<file path="config.mk">
export PLATFORM = asap7
export DESIGN_NAME = id_ex_pipeline_reg_flat
export DESIGN_NICKNAME = d
export VERILOG_FILES = /design/src/rtl/id_ex_pipeline_reg_pkg.sv /design/src/rtl/id_ex_pipeline_reg_if.sv /design/src/rtl/id_ex_pipeline_reg_load_use_detect.sv /design/src/rtl/id_ex_pipeline_reg.sv /design/src/flat_wrapper.sv
export SDC_FILE = /design/constraint.sdc
export NUM_CORES = 1
export LEC_CHECK = 0
export ABC_AREA = 1
export BUFFER_PORTS_ARGS = -buffer_cell BUFx4_ASAP7_75t_R
export CORE_MARGIN = 3
export CORE_UTILIZATION = 30
export CORNER = BC
export DETAILED_ROUTE_END_ITERATION = 16
export SYNTH_ARGS = -nofsm -noshare
export SYNTH_HDL_FRONTEND = slang
export SYNTH_SLANG_ARGS = --single-unit
export TNS_END_PERCENT = 100
</file>
<file path="constraint.sdc">
# times in ps, capacitances in fF
create_clock -name clk -period 540 [get_ports clk]
set_clock_uncertainty 5 [all_clocks]
set_input_delay 0 -clock clk [delete_from_list [all_inputs] [get_ports clk]]
set_output_delay 0 -clock clk [all_outputs]
set_load 1 [all_outputs]
</file>
<file path="src/rtl/id_ex_pipeline_reg_pkg.sv">
// Shared RV32I decode types: ALU instruction-class encodings, writeback select
// and the ID/EX control bundle. Also used by the EX/MEM register.
package id_ex_pipeline_reg_pkg;

    localparam int unsigned REG_ADDR_W = 5;

    typedef enum logic [2:0] {
        ALU_R_TYPE     = 3'd0,
        ALU_I_TYPE     = 3'd1,
        ALU_BRANCH     = 3'd2,
        ALU_LOAD_STORE = 3'd3,
        ALU_LUI        = 3'd4,
        ALU_AUIPC      = 3'd5,
        ALU_JAL        = 3'd6,
        ALU_JALR       = 3'd7
    } alu_control_e;

    typedef enum logic [1:0] {
        WB_ALU = 2'd0,
        WB_MEM = 2'd1,
        WB_PC4 = 2'd2,
        WB_IMM = 2'd3
    } mem_to_reg_e;

    typedef struct packed {
        alu_control_e alu_control;
        logic [2:0]   func3;
        logic [6:0]   func7;
        logic         reg_write;
        logic         mem_read;
        logic         mem_write;
        logic         alu_src;
        logic         branch;
        logic         jump;
        mem_to_reg_e  mem_to_reg;
    } id_ex_ctrl_t;

    // A bubble must not write, touch memory or redirect; ALU class is the address-add one.
    function automatic id_ex_ctrl_t bubble_ctrl();
        id_ex_ctrl_t c;
        c             = '0;
        c.alu_control = ALU_LOAD_STORE;
        c.mem_to_reg  = WB_ALU;
        return c;
    endfunction

endpackage

</file>
<file path="src/rtl/id_ex_pipeline_reg_if.sv">
// Decode-to-Execute bundle plus pipeline control between Decode and the ID/EX register.
interface id_ex_pipeline_reg_if #(
    parameter int unsigned XLEN  = 32,
    parameter int unsigned CNT_W = 16
);
    import id_ex_pipeline_reg_pkg::*;

    logic [XLEN-1:0]       idPc, idRs1Data, idRs2Data, idImm;
    logic [REG_ADDR_W-1:0] idRs1Addr, idRs2Addr, idRdAddr;
    logic                  idUsesRs1, idUsesRs2;
    logic [2:0]            idFunc3;
    logic [6:0]            idFunc7;
    logic [2:0]            idAluControl;
    logic                  idRegWrite, idMemRead, idMemWrite, idAluSrc, idBranch, idJump;
    logic [1:0]            idMemToReg;
    logic                  idValid;
    logic                  holdIn, flushIn;

    logic [XLEN-1:0]       exPc, exRs1Data, exRs2Data, exImm;
    logic [REG_ADDR_W-1:0] exRs1Addr, exRs2Addr, exRdAddr;
    logic [2:0]            exFunc3;
    logic [6:0]            exFunc7;
    logic [2:0]            exAluControl;
    logic                  exRegWrite, exMemRead, exMemWrite, exAluSrc, exBranch, exJump;
    logic [1:0]            exMemToReg;
    logic                  exValid;
    logic                  stallOut;
    logic [CNT_W-1:0]      loadUseCount, flushCount;

    modport master (
        output idPc, idRs1Data, idRs2Data, idImm, idRs1Addr, idRs2Addr, idRdAddr,
               idUsesRs1, idUsesRs2, idFunc3, idFunc7, idAluControl,
               idRegWrite, idMemRead, idMemWrite, idAluSrc, idBranch, idJump,
               idMemToReg, idValid, holdIn, flushIn,
        input  exPc, exRs1Data, exRs2Data, exImm, exRs1Addr, exRs2Addr, exRdAddr,
               exFunc3, exFunc7, exAluControl,
               exRegWrite, exMemRead, exMemWrite, exAluSrc, exBranch, exJump,
               exMemToReg, exValid, stallOut, loadUseCount, flushCount
    );

    modport slave (
        input  idPc, idRs1Data, idRs2Data, idImm, idRs1Addr, idRs2Addr, idRdAddr,
               idUsesRs1, idUsesRs2, idFunc3, idFunc7, idAluControl,
               idRegWrite, idMemRead, idMemWrite, idAluSrc, idBranch, idJump,
               idMemToReg, idValid, holdIn, flushIn,
        output exPc, exRs1Data, exRs2Data, exImm, exRs1Addr, exRs2Addr, exRdAddr,
               exFunc3, exFunc7, exAluControl,
               exRegWrite, exMemRead, exMemWrite, exAluSrc, exBranch, exJump,
               exMemToReg, exValid, stallOut, loadUseCount, flushCount
    );

endinterface

</file>
<file path="src/rtl/id_ex_pipeline_reg_load_use_detect.sv">
// Flags a Decode instruction that reads the destination of a load currently in EX.
module id_ex_pipeline_reg_load_use_detect
    import id_ex_pipeline_reg_pkg::*;
(
    input  logic                  i_ex_valid,
    input  logic                  i_ex_mem_read,
    input  logic [REG_ADDR_W-1:0] i_ex_rd_addr,
    input  logic                  i_id_valid,
    input  logic                  i_id_uses_rs1,
    input  logic                  i_id_uses_rs2,
    input  logic [REG_ADDR_W-1:0] i_id_rs1_addr,
    input  logic [REG_ADDR_W-1:0] i_id_rs2_addr,
    output logic                  o_load_use
);

    logic w_rs1_hit;
    logic w_rs2_hit;

    // x0 is never really written, so a load to x0 cannot create a dependency.
    assign w_rs1_hit  = i_id_uses_rs1 && (i_id_rs1_addr == i_ex_rd_addr);
    assign w_rs2_hit  = i_id_uses_rs2 && (i_id_rs2_addr == i_ex_rd_addr);
    assign o_load_use = i_ex_valid && i_ex_mem_read && (i_ex_rd_addr != '0)
                        && (w_rs1_hit || w_rs2_hit) && i_id_valid;

endmodule

</file>
<file path="src/rtl/id_ex_pipeline_reg.sv">
// ID/EX pipeline register with load-use stall, flush/bubble insertion and
// saturating bubble counters for performance debug.
module id_ex_pipeline_reg
    import id_ex_pipeline_reg_pkg::*;
#(
    parameter int unsigned XLEN  = 32,
    parameter int unsigned CNT_W = 16
) (
    input  logic                 clk,
    input  logic                 rstN,
    id_ex_pipeline_reg_if.slave  bus
);

    logic [XLEN-1:0]       r_pc, r_rs1_data, r_rs2_data, r_imm;
    logic [REG_ADDR_W-1:0] r_rs1_addr, r_rs2_addr, r_rd_addr;
    id_ex_ctrl_t           r_ctrl;
    logic                  r_valid;
    logic [CNT_W-1:0]      r_load_use_cnt, r_flush_cnt;

    logic                  w_load_use;
    id_ex_ctrl_t           w_id_ctrl;

    function automatic logic [CNT_W-1:0] sat_inc(input logic [CNT_W-1:0] c);
        return (&c) ? c : c + CNT_W'(1);
    endfunction

    id_ex_pipeline_reg_load_use_detect u_load_use_detect (
        .i_ex_valid    (r_valid),
        .i_ex_mem_read (r_ctrl.mem_read),
        .i_ex_rd_addr  (r_rd_addr),
        .i_id_valid    (bus.idValid),
        .i_id_uses_rs1 (bus.idUsesRs1),
        .i_id_uses_rs2 (bus.idUsesRs2),
        .i_id_rs1_addr (bus.idRs1Addr),
        .i_id_rs2_addr (bus.idRs2Addr),
        .o_load_use    (w_load_use)
    );

    // Hold dominates; a flush kills the wrong-path instruction so it cannot stall.
    assign bus.stallOut = bus.holdIn || (w_load_use && !bus.flushIn);

    // Invalid Decode slots keep their fields but lose every side-effecting control.
    always_comb begin
        w_id_ctrl             = '0;
        w_id_ctrl.alu_control = alu_control_e'(bus.idAluControl);
        w_id_ctrl.func3       = bus.idFunc3;
        w_id_ctrl.func7       = bus.idFunc7;
        w_id_ctrl.alu_src     = bus.idAluSrc;
        w_id_ctrl.mem_to_reg  = mem_to_reg_e'(bus.idMemToReg);
        w_id_ctrl.reg_write   = bus.idRegWrite && bus.idValid;
        w_id_ctrl.mem_read    = bus.idMemRead  && bus.idValid;
        w_id_ctrl.mem_write   = bus.idMemWrite && bus.idValid;
        w_id_ctrl.branch      = bus.idBranch   && bus.idValid;
        w_id_ctrl.jump        = bus.idJump     && bus.idValid;
    end

    // Priority: hold > flush > load-use > normal advance.
    always_ff @(posedge clk or negedge rstN) begin
        if (!rstN) begin
            r_pc           <= '0;
            r_rs1_data     <= '0;
            r_rs2_data     <= '0;
            r_imm          <= '0;
            r_rs1_addr     <= '0;
            r_rs2_addr     <= '0;
            r_rd_addr      <= '0;
            r_ctrl         <= bubble_ctrl();
            r_valid        <= 1'b0;
            r_load_use_cnt <= '0;
            r_flush_cnt    <= '0;
        end else if (!bus.holdIn) begin
            r_pc       <= bus.idPc;
            r_rs1_data <= bus.idRs1Data;
            r_rs2_data <= bus.idRs2Data;
            r_imm      <= bus.idImm;
            r_rs1_addr <= bus.idRs1Addr;
            r_rs2_addr <= bus.idRs2Addr;
            if (bus.flushIn || w_load_use) begin
                r_ctrl    <= bubble_ctrl();
                r_rd_addr <= '0;
                r_valid   <= 1'b0;
            end else begin
                r_ctrl    <= w_id_ctrl;
                r_rd_addr <= bus.idRdAddr;
                r_valid   <= bus.idValid;
            end
            if (bus.flushIn) begin
                r_flush_cnt <= sat_inc(r_flush_cnt);
            end else if (w_load_use) begin
                r_load_use_cnt <= sat_inc(r_load_use_cnt);
            end
        end
    end

    assign bus.exPc         = r_pc;
    assign bus.exRs1Data    = r_rs1_data;
    assign bus.exRs2Data    = r_rs2_data;
    assign bus.exImm        = r_imm;
    assign bus.exRs1Addr    = r_rs1_addr;
    assign bus.exRs2Addr    = r_rs2_addr;
    assign bus.exRdAddr     = r_rd_addr;
    assign bus.exFunc3      = r_ctrl.func3;
    assign bus.exFunc7      = r_ctrl.func7;
    assign bus.exAluControl = 3'(r_ctrl.alu_control);
    assign bus.exRegWrite   = r_ctrl.reg_write;
    assign bus.exMemRead    = r_ctrl.mem_read;
    assign bus.exMemWrite   = r_ctrl.mem_write;
    assign bus.exAluSrc     = r_ctrl.alu_src;
    assign bus.exBranch     = r_ctrl.branch;
    assign bus.exJump       = r_ctrl.jump;
    assign bus.exMemToReg   = 2'(r_ctrl.mem_to_reg);
    assign bus.exValid      = r_valid;
    assign bus.loadUseCount = r_load_use_cnt;
    assign bus.flushCount   = r_flush_cnt;

endmodule

</file>
<file path="src/flat_wrapper.sv">
// flat-port wrapper written by rule: the top's interface ports become plain ports
module id_ex_pipeline_reg_flat import id_ex_pipeline_reg_pkg::*;
#(
    parameter int unsigned XLEN  = 32,
    parameter int unsigned CNT_W = 16
)
  (clk, rstN, bus_idPc, bus_idRs1Data, bus_idRs2Data, bus_idImm, bus_idRs1Addr, bus_idRs2Addr, bus_idRdAddr, bus_idUsesRs1, bus_idUsesRs2, bus_idFunc3, bus_idFunc7, bus_idAluControl, bus_idRegWrite, bus_idMemRead, bus_idMemWrite, bus_idAluSrc, bus_idBranch, bus_idJump, bus_idMemToReg, bus_idValid, bus_holdIn, bus_flushIn, bus_exPc, bus_exRs1Data, bus_exRs2Data, bus_exImm, bus_exRs1Addr, bus_exRs2Addr, bus_exRdAddr, bus_exFunc3, bus_exFunc7, bus_exAluControl, bus_exRegWrite, bus_exMemRead, bus_exMemWrite, bus_exAluSrc, bus_exBranch, bus_exJump, bus_exMemToReg, bus_exValid, bus_stallOut, bus_loadUseCount, bus_flushCount);
  id_ex_pipeline_reg_if #(.XLEN(XLEN), .CNT_W(CNT_W)) bus_i ();
  input  logic clk;
  input  logic rstN;
  input wire logic [$bits(bus_i.idPc)-1:0] bus_idPc;
  input wire logic [$bits(bus_i.idRs1Data)-1:0] bus_idRs1Data;
  input wire logic [$bits(bus_i.idRs2Data)-1:0] bus_idRs2Data;
  input wire logic [$bits(bus_i.idImm)-1:0] bus_idImm;
  input wire logic [$bits(bus_i.idRs1Addr)-1:0] bus_idRs1Addr;
  input wire logic [$bits(bus_i.idRs2Addr)-1:0] bus_idRs2Addr;
  input wire logic [$bits(bus_i.idRdAddr)-1:0] bus_idRdAddr;
  input wire logic [$bits(bus_i.idUsesRs1)-1:0] bus_idUsesRs1;
  input wire logic [$bits(bus_i.idUsesRs2)-1:0] bus_idUsesRs2;
  input wire logic [$bits(bus_i.idFunc3)-1:0] bus_idFunc3;
  input wire logic [$bits(bus_i.idFunc7)-1:0] bus_idFunc7;
  input wire logic [$bits(bus_i.idAluControl)-1:0] bus_idAluControl;
  input wire logic [$bits(bus_i.idRegWrite)-1:0] bus_idRegWrite;
  input wire logic [$bits(bus_i.idMemRead)-1:0] bus_idMemRead;
  input wire logic [$bits(bus_i.idMemWrite)-1:0] bus_idMemWrite;
  input wire logic [$bits(bus_i.idAluSrc)-1:0] bus_idAluSrc;
  input wire logic [$bits(bus_i.idBranch)-1:0] bus_idBranch;
  input wire logic [$bits(bus_i.idJump)-1:0] bus_idJump;
  input wire logic [$bits(bus_i.idMemToReg)-1:0] bus_idMemToReg;
  input wire logic [$bits(bus_i.idValid)-1:0] bus_idValid;
  input wire logic [$bits(bus_i.holdIn)-1:0] bus_holdIn;
  input wire logic [$bits(bus_i.flushIn)-1:0] bus_flushIn;
  output wire logic [$bits(bus_i.exPc)-1:0] bus_exPc;
  output wire logic [$bits(bus_i.exRs1Data)-1:0] bus_exRs1Data;
  output wire logic [$bits(bus_i.exRs2Data)-1:0] bus_exRs2Data;
  output wire logic [$bits(bus_i.exImm)-1:0] bus_exImm;
  output wire logic [$bits(bus_i.exRs1Addr)-1:0] bus_exRs1Addr;
  output wire logic [$bits(bus_i.exRs2Addr)-1:0] bus_exRs2Addr;
  output wire logic [$bits(bus_i.exRdAddr)-1:0] bus_exRdAddr;
  output wire logic [$bits(bus_i.exFunc3)-1:0] bus_exFunc3;
  output wire logic [$bits(bus_i.exFunc7)-1:0] bus_exFunc7;
  output wire logic [$bits(bus_i.exAluControl)-1:0] bus_exAluControl;
  output wire logic [$bits(bus_i.exRegWrite)-1:0] bus_exRegWrite;
  output wire logic [$bits(bus_i.exMemRead)-1:0] bus_exMemRead;
  output wire logic [$bits(bus_i.exMemWrite)-1:0] bus_exMemWrite;
  output wire logic [$bits(bus_i.exAluSrc)-1:0] bus_exAluSrc;
  output wire logic [$bits(bus_i.exBranch)-1:0] bus_exBranch;
  output wire logic [$bits(bus_i.exJump)-1:0] bus_exJump;
  output wire logic [$bits(bus_i.exMemToReg)-1:0] bus_exMemToReg;
  output wire logic [$bits(bus_i.exValid)-1:0] bus_exValid;
  output wire logic [$bits(bus_i.stallOut)-1:0] bus_stallOut;
  output wire logic [$bits(bus_i.loadUseCount)-1:0] bus_loadUseCount;
  output wire logic [$bits(bus_i.flushCount)-1:0] bus_flushCount;
  assign bus_i.idPc = bus_idPc;
  assign bus_i.idRs1Data = bus_idRs1Data;
  assign bus_i.idRs2Data = bus_idRs2Data;
  assign bus_i.idImm = bus_idImm;
  assign bus_i.idRs1Addr = bus_idRs1Addr;
  assign bus_i.idRs2Addr = bus_idRs2Addr;
  assign bus_i.idRdAddr = bus_idRdAddr;
  assign bus_i.idUsesRs1 = bus_idUsesRs1;
  assign bus_i.idUsesRs2 = bus_idUsesRs2;
  assign bus_i.idFunc3 = bus_idFunc3;
  assign bus_i.idFunc7 = bus_idFunc7;
  assign bus_i.idAluControl = bus_idAluControl;
  assign bus_i.idRegWrite = bus_idRegWrite;
  assign bus_i.idMemRead = bus_idMemRead;
  assign bus_i.idMemWrite = bus_idMemWrite;
  assign bus_i.idAluSrc = bus_idAluSrc;
  assign bus_i.idBranch = bus_idBranch;
  assign bus_i.idJump = bus_idJump;
  assign bus_i.idMemToReg = bus_idMemToReg;
  assign bus_i.idValid = bus_idValid;
  assign bus_i.holdIn = bus_holdIn;
  assign bus_i.flushIn = bus_flushIn;
  assign bus_exPc = bus_i.exPc;
  assign bus_exRs1Data = bus_i.exRs1Data;
  assign bus_exRs2Data = bus_i.exRs2Data;
  assign bus_exImm = bus_i.exImm;
  assign bus_exRs1Addr = bus_i.exRs1Addr;
  assign bus_exRs2Addr = bus_i.exRs2Addr;
  assign bus_exRdAddr = bus_i.exRdAddr;
  assign bus_exFunc3 = bus_i.exFunc3;
  assign bus_exFunc7 = bus_i.exFunc7;
  assign bus_exAluControl = bus_i.exAluControl;
  assign bus_exRegWrite = bus_i.exRegWrite;
  assign bus_exMemRead = bus_i.exMemRead;
  assign bus_exMemWrite = bus_i.exMemWrite;
  assign bus_exAluSrc = bus_i.exAluSrc;
  assign bus_exBranch = bus_i.exBranch;
  assign bus_exJump = bus_i.exJump;
  assign bus_exMemToReg = bus_i.exMemToReg;
  assign bus_exValid = bus_i.exValid;
  assign bus_stallOut = bus_i.stallOut;
  assign bus_loadUseCount = bus_i.loadUseCount;
  assign bus_flushCount = bus_i.flushCount;
  id_ex_pipeline_reg #(.XLEN(XLEN), .CNT_W(CNT_W)) u_core (.clk(clk), .rstN(rstN), .bus(bus_i));
endmodule
</file>
**Yosys cells after proc, flatten, opt, wreduce, memory -nomap -nowiden**

Cells that the tools add are included.

- Register bits after elaboration: 197
- Logic and storage cells: 52

- $add $sub $neg: 2
- Eq/ne operators: 2
- Muxes and demuxes: 3
- Bitwise operators: 4
- Reductions and logical operators: 21

Operators by type and width:

| kind | number |
|---|---|
| 16-bit by 1-bit adder with 16-bit output, second input constant | 2 |
| 16-bit AND reduction | 2 |
| 21-bit 2-to-1 mux | 1 |
| 1-bit logical AND | 12 |
| 5-bit == test | 2 |
| 5-bit 2-to-1 mux | 1 |
| 5-bit nonzero test | 1 |
| 1-bit inverter | 4 |
| 4-bit AND reduction | 1 |
| 1-bit logical OR | 3 |
| 3-bit AND reduction | 1 |
| 1-bit zero test | 1 |
| 1-bit 2-to-1 mux | 1 |

**Logic depth before layout (Yosys ltp)**

Gate-level depths: netlist of the first run.

- Depth in word-level cells: 7
- Depth in mapped cells: 10
- Depth with buffers taken out: 9

**Hierarchy**

From an unflattened synthesis of the first run, not the netlist that was laid out.

- Cells, all modules: 968
- Area total of the unflattened synthesis: 137.679 µm²

Modules (own cells, without submodules):

| module | instances | cells an instance | area an instance (µm²) |
|---|---|---|---|
| id_ex_pipeline_reg | 1 | 944 | 134.588 |
| id_ex_pipeline_reg_load_use_detect | 1 | 24 | 3.091 |

**Least setup slack after synthesis of the first run**

Ideal clock, no wire load.

- Path type: reg2reg
- Start point: reg u_core.r_load_use_cnt[0], in the netlist u_core.bus.loadUseCount[0]
- End point: reg u_core.r_load_use_cnt[10], in the netlist u_core.bus.loadUseCount[10]
- Library setup time: 15.0 ps
- Arrival: 197.1 ps
- Data required time: 520.0 ps
- Slack: 322.9 ps
- Stages on the path, launching flop included: 10
- Path buffers: 1
- Path through: DFFASRHQNx1 > NOR3x2 > NAND3x2 > NOR2x2 > NAND2x2 > NOR2x2 > NAND3x1 > NAND2x2 > BUFx12f > OAI21x1

- Longest elaborated chain between the ends: 3

RTL lines:

| item | RTL line | source |
|---|---|---|
| from (decl) | id_ex_pipeline_reg.sv:18 | `logic [CNT_W-1:0] r_load_use_cnt, r_flush_cnt;` |
| from (signal assigned) | id_ex_pipeline_reg.sv:90 | `r_load_use_cnt <= sat_inc(r_load_use_cnt);` |
| branches (longest 3 deep; another with 16-bit by 1-bit adder with 16-bit output) | -- |  |

Parallel ways; which one is timed is not known.
A chain may end at the register's enable or synchronous reset.

**Worst setup path in the final report of the first run**

- Start point: reg u_core.r_rd_addr[3], in the netlist u_core.bus.exRdAddr[3]
- End point: reg u_core.r_load_use_cnt[10], in the netlist u_core.bus.loadUseCount[10]

- Longest elaborated chain between the ends: 6

RTL lines:

| item | RTL line | source |
|---|---|---|
| from (decl) | id_ex_pipeline_reg.sv:15 | `logic [REG_ADDR_W-1:0] r_rs1_addr, r_rs2_addr, r_rd_addr;` |
| from (signal assigned) | id_ex_pipeline_reg.sv:84 | `r_rd_addr <= bus.idRdAddr;` |
| 5-bit == test, on equally long branches | id_ex_pipeline_reg_load_use_detect.sv:20, id_ex_pipeline_reg_load_use_detect.sv:21 |  |
| 1-bit logical AND, on equally long branches | id_ex_pipeline_reg_load_use_detect.sv:20, id_ex_pipeline_reg_load_use_detect.sv:21 |  |
| 1-bit logical OR | id_ex_pipeline_reg_load_use_detect.sv:23 | `&& (w_rs1_hit \|\| w_rs2_hit) && i_id_valid;` |
| 1-bit logical AND * (2 in series) | id_ex_pipeline_reg_load_use_detect.sv:23 |  |
| 4-bit AND reduction (no source line) * | -- |  |

Mark *: on every way between the ends. The rest lies on a longest branch, timed or not.

==> results of run 1 <==
worst reg2reg max path, stage delays in order, from the launching register on:
cell         delay, ps
DFFASRHQNx1         65
XOR2x2              34
NAND3x1             12
NOR2x1              12
OAI21x1             47
NOR3x2              29
NAND2x2             36
OAI21x1             15
cell families after synthesis:
| group | Yosys count | share of synthesized area [%] |
|---|---|---|
| compound gates | 218 | 15.31 |
| simple gates | 263 | 18.45 |
| other cells | 1 | 0.03144 |
| flops | 197 | 53.67 |
| buf+inv | 260 | 9.861 |
| xor+xnor | 23 | 2.672 |
placed cells by master, fill, tap and decap left out, drive strengths merged:
| cell | Yosys | layout |
|---|---|---|
| AOI22 | 2 | 2 |
| XOR2 | 19 | 19 |
| NOR3 | 7 | 7 |
| NAND3 | 11 | 11 |
| BUF | 45 | 1141 |
| OA21 | 1 | 1 |
| OAI22 | 1 | 1 |
| AND3 | 15 | 15 |
| AND4 | 1 | 1 |
| AOI21 | 8 | 8 |
| XNOR2 | 4 | 4 |
| AND2 | 27 | 27 |
| NAND2 | 29 | 29 |
| OR3 | 1 | 1 |
| TIEHI | 1 | 197 |
| DFFASRHQN | 197 | 197 |
| AO32 | 19 | 19 |
| AO21 | 144 | 144 |
| NOR2 | 172 | 172 |
| OAI21 | 43 | 43 |
| INV | 215 | 223 |
path summary, 6_finish.rpt:
check                                                   start                                       to  slack, ps  cells past startpoint
hold / removal                                   bus_idPc[21]          u_core.bus.exPc[21]$_DFFE_PN0N_        -16                      5
max in group asynchronous                                rstN   u_core.bus.loadUseCount[1]$_DFFE_PN0P_        424                      8
hold reg to reg                u_core.bus.exValid$_DFFE_PN0N_           u_core.bus.exValid$_DFFE_PN0N_         34                      1
min in group asynchronous                                rstN   u_core.bus.exAluControl[0]$_DFFE_PN1N_         10                      7
setup reg to reg           u_core.bus.exRdAddr[3]$_DFFE_PN0N_  u_core.bus.loadUseCount[10]$_DFFE_PN0P_        277                      7
setup / recovery           u_core.bus.exRdAddr[3]$_DFFE_PN0N_  u_core.bus.loadUseCount[10]$_DFFE_PN0P_        277                      7
cells in the mapped netlist (all sizes together):
master / instances / area [sq um]
XNOR2: 4 / 0.6561
AND4: 1 / 0.1166
DFFASRHQN: 197 / 74.68
AOI22: 2 / 0.2916
OR3: 1 / 0.08748
OAI21: 43 / 5.016
INV: 215 / 9.856
NOR3: 7 / 1.648
XOR2: 19 / 3.062
AND2: 27 / 2.362
TIEHI: 1 / 0.04374
NAND3: 11 / 2.027
AOI21: 8 / 0.9331
AO21: 144 / 12.60
OAI22: 1 / 0.1458
NOR2: 172 / 15.28
AND3: 15 / 1.327
NAND2: 29 / 2.829
AO32: 19 / 2.216
OA21: 1 / 0.1021
BUF: 45 / 3.864
flip-flops by register name (all words and copies together), names as in the netlist, 7 cells and up:
name / count
u_core.bus.exPc: 32
u_core.bus.flushCount: 16
u_core.bus.exImm: 32
u_core.bus.exRs2Data: 32
u_core.bus.loadUseCount: 16
u_core.bus.exRs1Data: 32
u_core.bus.exFunc7: 7
power by group:
group	internal, mW	total [mW]	switching, mW
registers	0.477	0.517	0.0405
logic	0.288	0.472	0.184
clock network	0.363	0.599	0.236
total	1.13	1.59	0.461
stage by stage:
stage	cells	util (%)	power, mW
after CTS	2014	48.34	1.523
final	2418	54.85	1.588
after global placement	1644	41.26	0.8539
after floorplan	1158	-	0.6815
after detailed placement	1644	41.26	0.8551
after global routing	2418	54.85	1.639
timing repair:
item,4_1_cts,5_1_grt
hold buffers,338,404
hold endpoints to repair,277,268
setup buffers,0,0
gates resized for setup,0,0
layer usage:
layer / vias up / wire length [um]
M7: - / 0
M6: 0 / 0
M5: 0 / 332
M4: 230 / 856
M3: 964 / 2395
M2: 7348 / 1641
M1: 5300 / -
area by class of cell:
class | instances | area (sq um) | share of cell area, %
timing repair buffer | 1117 | 92.44 | 37.23
sequential | 197 | 74.68 | 30.08
multi-input combinational | 504 | 50.69 | 20.42
inverter | 215 | 9.885 | 3.982
tie | 197 | 8.617 | 3.471
clock buffer | 24 | 6.707 | 2.701
tap | 156 | 4.549 | 1.832
clock inverter | 8 | 0.6998 | 0.2819
==> out/summary.txt, run 1 <==
Critical path capture point type = flip-flop
Pins Over Slew Limit = 0
CP max stage delay = 65 ps
M4 usage = 6.315%
Die Ht = 27.54 um
GR peak layer = M2
Post-DP HPWL = 3349 um
Final wirelength = 5225 um
Syn. warnings = 1
Slew Limit Headroom = 35.91%
Num Clock Sinks = 197
Fin Setup TNS = 0 ps
RSZ-0062 raised after global routing = false
PD cells = 6398 nW/um^2
Total gr overflow = 0
Worst hold path class = primary input to flip-flop
DIE WIDTH = 27.54 um
Synthesized area per cell = 0.1446 sq um
IO Port Bufs = 368
IO Pins = 369
Share of cells above drive strength 1 = 54.42%
Slowest CP cell = DFFASRHQNx1
Post-route ant nets = 0
M3 Use GR = 12.39%
Crit start category = flip-flop
Critical path class = flip-flop to flip-flop
LEAKAGE = 127.0 nW
Via density = 5.725
Tcrit/Tclk final = 48.63%
Cell Chain, Critical Path = XOR2x2, NAND3x1, NOR2x1, OAI21x1, NOR3x2, NAND2x2, OAI21x1
Filler Cells Inserted = 1,983
Initial Util = 30.74%
Gr usage total = 7.102%
Die area = 758.2 sq um
Synth cell types = 36
Number of global-route vias before repair = 11,080
Final WS setup = 277.4 ps
VDD IR max = 0.004560 V
WL/cell = 2.161 um
Critical path fanouts, max = 20
CTS tree = built
M2 Use GR = 13.40%
Nets = 2,420
First-pass GRT wire length = 6633 um
DR DRC count = 0
Placement Setup Slack = 275.5 ps
Period minus WS final = 262.6 ps
Seq cells post-synth = 197
Most frequent CP cell = OAI21x1
Failing checks = negative hold slack
Routability cong. = 0.5311
Via Count = 13,840
Slew of the pin with the lowest slew margin = 205.1 ps
Final setup violation count = 0
Clock root cell = BUFx8
Hold Vio Cnt, Final = 60
Register area share after synthesis = 53.67%
Area Overhead vs Synth = 78.43%
Post-DP Area = 186.8 sq um
Data arrival time of the worst path = 313 ps
Mapped Cells = 962
Mapped Area = 139.1 sq um
Diodes inserted = 0
CP bufs+invs = 0
WP data required = 590 ps
Maxcap violations = 0
DRT Pass-1 Iters = 4
Critical path's top delay family = simple AND/OR/NAND/NOR gates
Clock tree buffer depth = 2
H-Tree Depth = 4
Final instance area = 248.3 sq um
Cell Rows = 78
Status = finished with violations
Floorplan core area = 452.6 sq um
Pin count of the biggest net entering global routing = 100
Fmax = 3808 MHz
Hold slack = -16.42 ps
Clock latency on the worst-skew pair = 64 ps
Drt first-iter violations = 264
Cts bufs inserted = 17
Reg clk slew, reported paths = 11 ps
Note: power is estimated with default switching activity, not from simulation.
==> run 2: changes to the inputs <==
clock period = 220 ps   (was 540 ps; I/O delays follow)
==> run 2 against run 1 <==
The run ends with negative hold slack, negative setup slack unresolved. Register-to-register slack worse by 280 ps. Combinational power grew to 2.5 times the previous value. Wire length increased by 1.5%. Via count up 3.0%. First-iteration DRC count grew 8.0%. Critical path depth down 1. Non-clock buffer count increased by 61. Total power grew 140%. Flip-flop and latch count stayed put. Cell count increased by 2.5%. Sequential power grew 140%. Design area up 2.6%. Largest power group unchanged. Highest routed layer unchanged.
==> out/summary.txt, run 2 (synthesis results as in run 1) <==
Status = finished with violations
Failing checks = negative hold slack, negative setup slack
Filler Cells Inserted = 1,988
Placement Setup Slack = -3.870 ps
Layout Cells excl Fill = 2,479
Num Clock Sinks = 197
Most frequent cells in the layout = 758 x BUFx2, 367 x BUFx4, 199 x INVx1
Clock power frac = 35.9%
Slew Limit Headroom = 62.78%
Slew of the pin with the lowest slew margin = 119.1 ps
Final core occ = 56.28%
Register area = 74.68 sq um
Cell Rows = 78
Period minus WS final = 221.5 ps
WL/cell = 2.139 um
Hold slack = -11.71 ps
Fmax = 4514 MHz
Worst hold path class = primary input to flip-flop
Critical path class = flip-flop to primary output
Clock root cell = BUFx8
Maxcap violations = 0
DR DRC count = 0
Area Overhead vs Synth = 83.08%
Number of global-route vias before repair = 11,350
Die Ht = 27.54 um
Via Count = 14,250
DRT Pass-1 Iters = 4
Post-route ant nets = 0
Critical path capture point type = primary output
Clock tree buffer depth = 2
VDD IR max = 0.01055 V
Clock latency on the worst-skew pair = 63 ps
Switch Pwr = 1.188 mW
Pins Over Slew Limit = 0
Final wirelength = 5302 um
CP max stage delay = 54 ps
Final setup violation count = 1
Critical path fanouts, max = 4
Power Total = 3.832 mW
Die area = 758.2 sq um
Gr usage total = 7.176%
PD cells = 15,050 nW/um^2
Pin count of the biggest net entering global routing = 51
First-pass GRT wire length = 6707 um
Post-DP Area = 189.2 sq um
Floorplan core area = 452.6 sq um
Switching Share = 31.01%
Via density = 5.749
WP data required = 215 ps
Final instance area = 254.7 sq um
Cell Chain, Critical Path = XOR2x2, AND2x2, NAND3x1, AOI21x1, AO21x1, BUFx4f
Post-DP HPWL = 3482 um
Routability cong. = 0.5380
Internal cell power = 2.644 mW
RSZ-0062 raised after global routing = true
Sequential share of power = 32.9%
Comb pwr share = 31.2%
Hold Vio Cnt, Final = 24
Diodes inserted = 0
Initial Util = 30.74%
Slowest CP cell = DFFASRHQNx1
Nets = 2,481
Crit start category = flip-flop
DIE WIDTH = 27.54 um
Share of cells above drive strength 1 = 55.70%
Cts bufs inserted = 17
Tcrit/Tclk final = 100.7%
Total gr overflow = 0
CTS tree = built
Reg clk slew, reported paths = 13 ps
H-Tree Depth = 4
Fin Setup TNS = -1.519 ps
Area of the multi-input gates = 50.96 sq um
Commonest non-fill, non-tap cell in the layout = BUFx2
Final WS setup = -1.519 ps
LEAKAGE = 133.1 nW
IO Pins = 369
Drt first-iter violations = 285
Data arrival time of the worst path = 217 ps
IO Port Bufs = 368
Post-Place Cells = 1,666
run 2: critical path, delay by kind of cell, from the launching register on:
family                 cells  cell delay (ps)
flip-flops                 1               54
AO/OA/AOI/OAI              2               31
XOR/XNOR                   1               28
AND/OR/NAND/NOR            2               27
buffers and inverters      1               14
run 2: area by class of cell:
type / count / area share [%]
multi-input combinational: 504 / 20.00
timing repair buffer: 1178 / 38.64
tie: 197 / 3.383
clock inverter: 15 / 0.9044
tap: 156 / 1.786
inverter: 215 / 3.881
clock buffer: 17 / 2.083
sequential: 197 / 29.32
run 2: per-layer routing:
metal	vias up	global-route usage, %	wire length [um]
M1	5421	-	-
M2	7512	13.70	1720
M3	1101	12.60	2439
M4	219	6.260	827
M5	0	3.198	315
M6	0	0	0
M7	-	0	0
run 2: worst paths after layout:
| kind | start | cells after the start | endpoint | slack, ps |
|---|---|---|---|---|
| max | u_core.bus.exRdAddr[4]$_DFFE_PN0N_ | 6 | bus_stallOut | -2 |
| min in group asynchronous | rstN | 6 | u_core.bus.exImm[18]$_DFFE_PN0N_ | 8 |
| max in group asynchronous | rstN | 8 | u_core.bus.flushCount[0]$_DFFE_PN0P_ | 99 |
| min reg2reg | u_core.bus.exAluControl[0]$_DFFE_PN1N_ | 1 | u_core.bus.exAluControl[0]$_DFFE_PN1N_ | 35 |
| max reg2reg | u_core.bus.exRdAddr[3]$_DFFE_PN0N_ | 12 | u_core.bus.loadUseCount[0]$_DFFE_PN0P_ | 2 |
| min | bus_idPc[30] | 5 | u_core.bus.exPc[30]$_DFFE_PN0N_ | -12 |
run 2: repair_timing:
item                                    in CTS  in global routing
hold endpoints to repair                   378                182
resized for setup                            1                  2
endpoints found under the setup margin      20                 20
setup buffers                               13                 10
pin swaps                                    4                 16
hold buffers                               344                414
run 2: power groups by stage:
stage / sequential, mW / clock [mW] / combinational (mW)
after floorplan: 1.27 / 0 / 0.398
after global placement: 1.28 / 0 / 0.829
after detailed placement: 1.28 / 0 / 0.831
after CTS: 1.26 / 1.40 / 1.01
after global routing: 1.27 / 1.44 / 1.25
final: 1.26 / 1.37 / 1.20
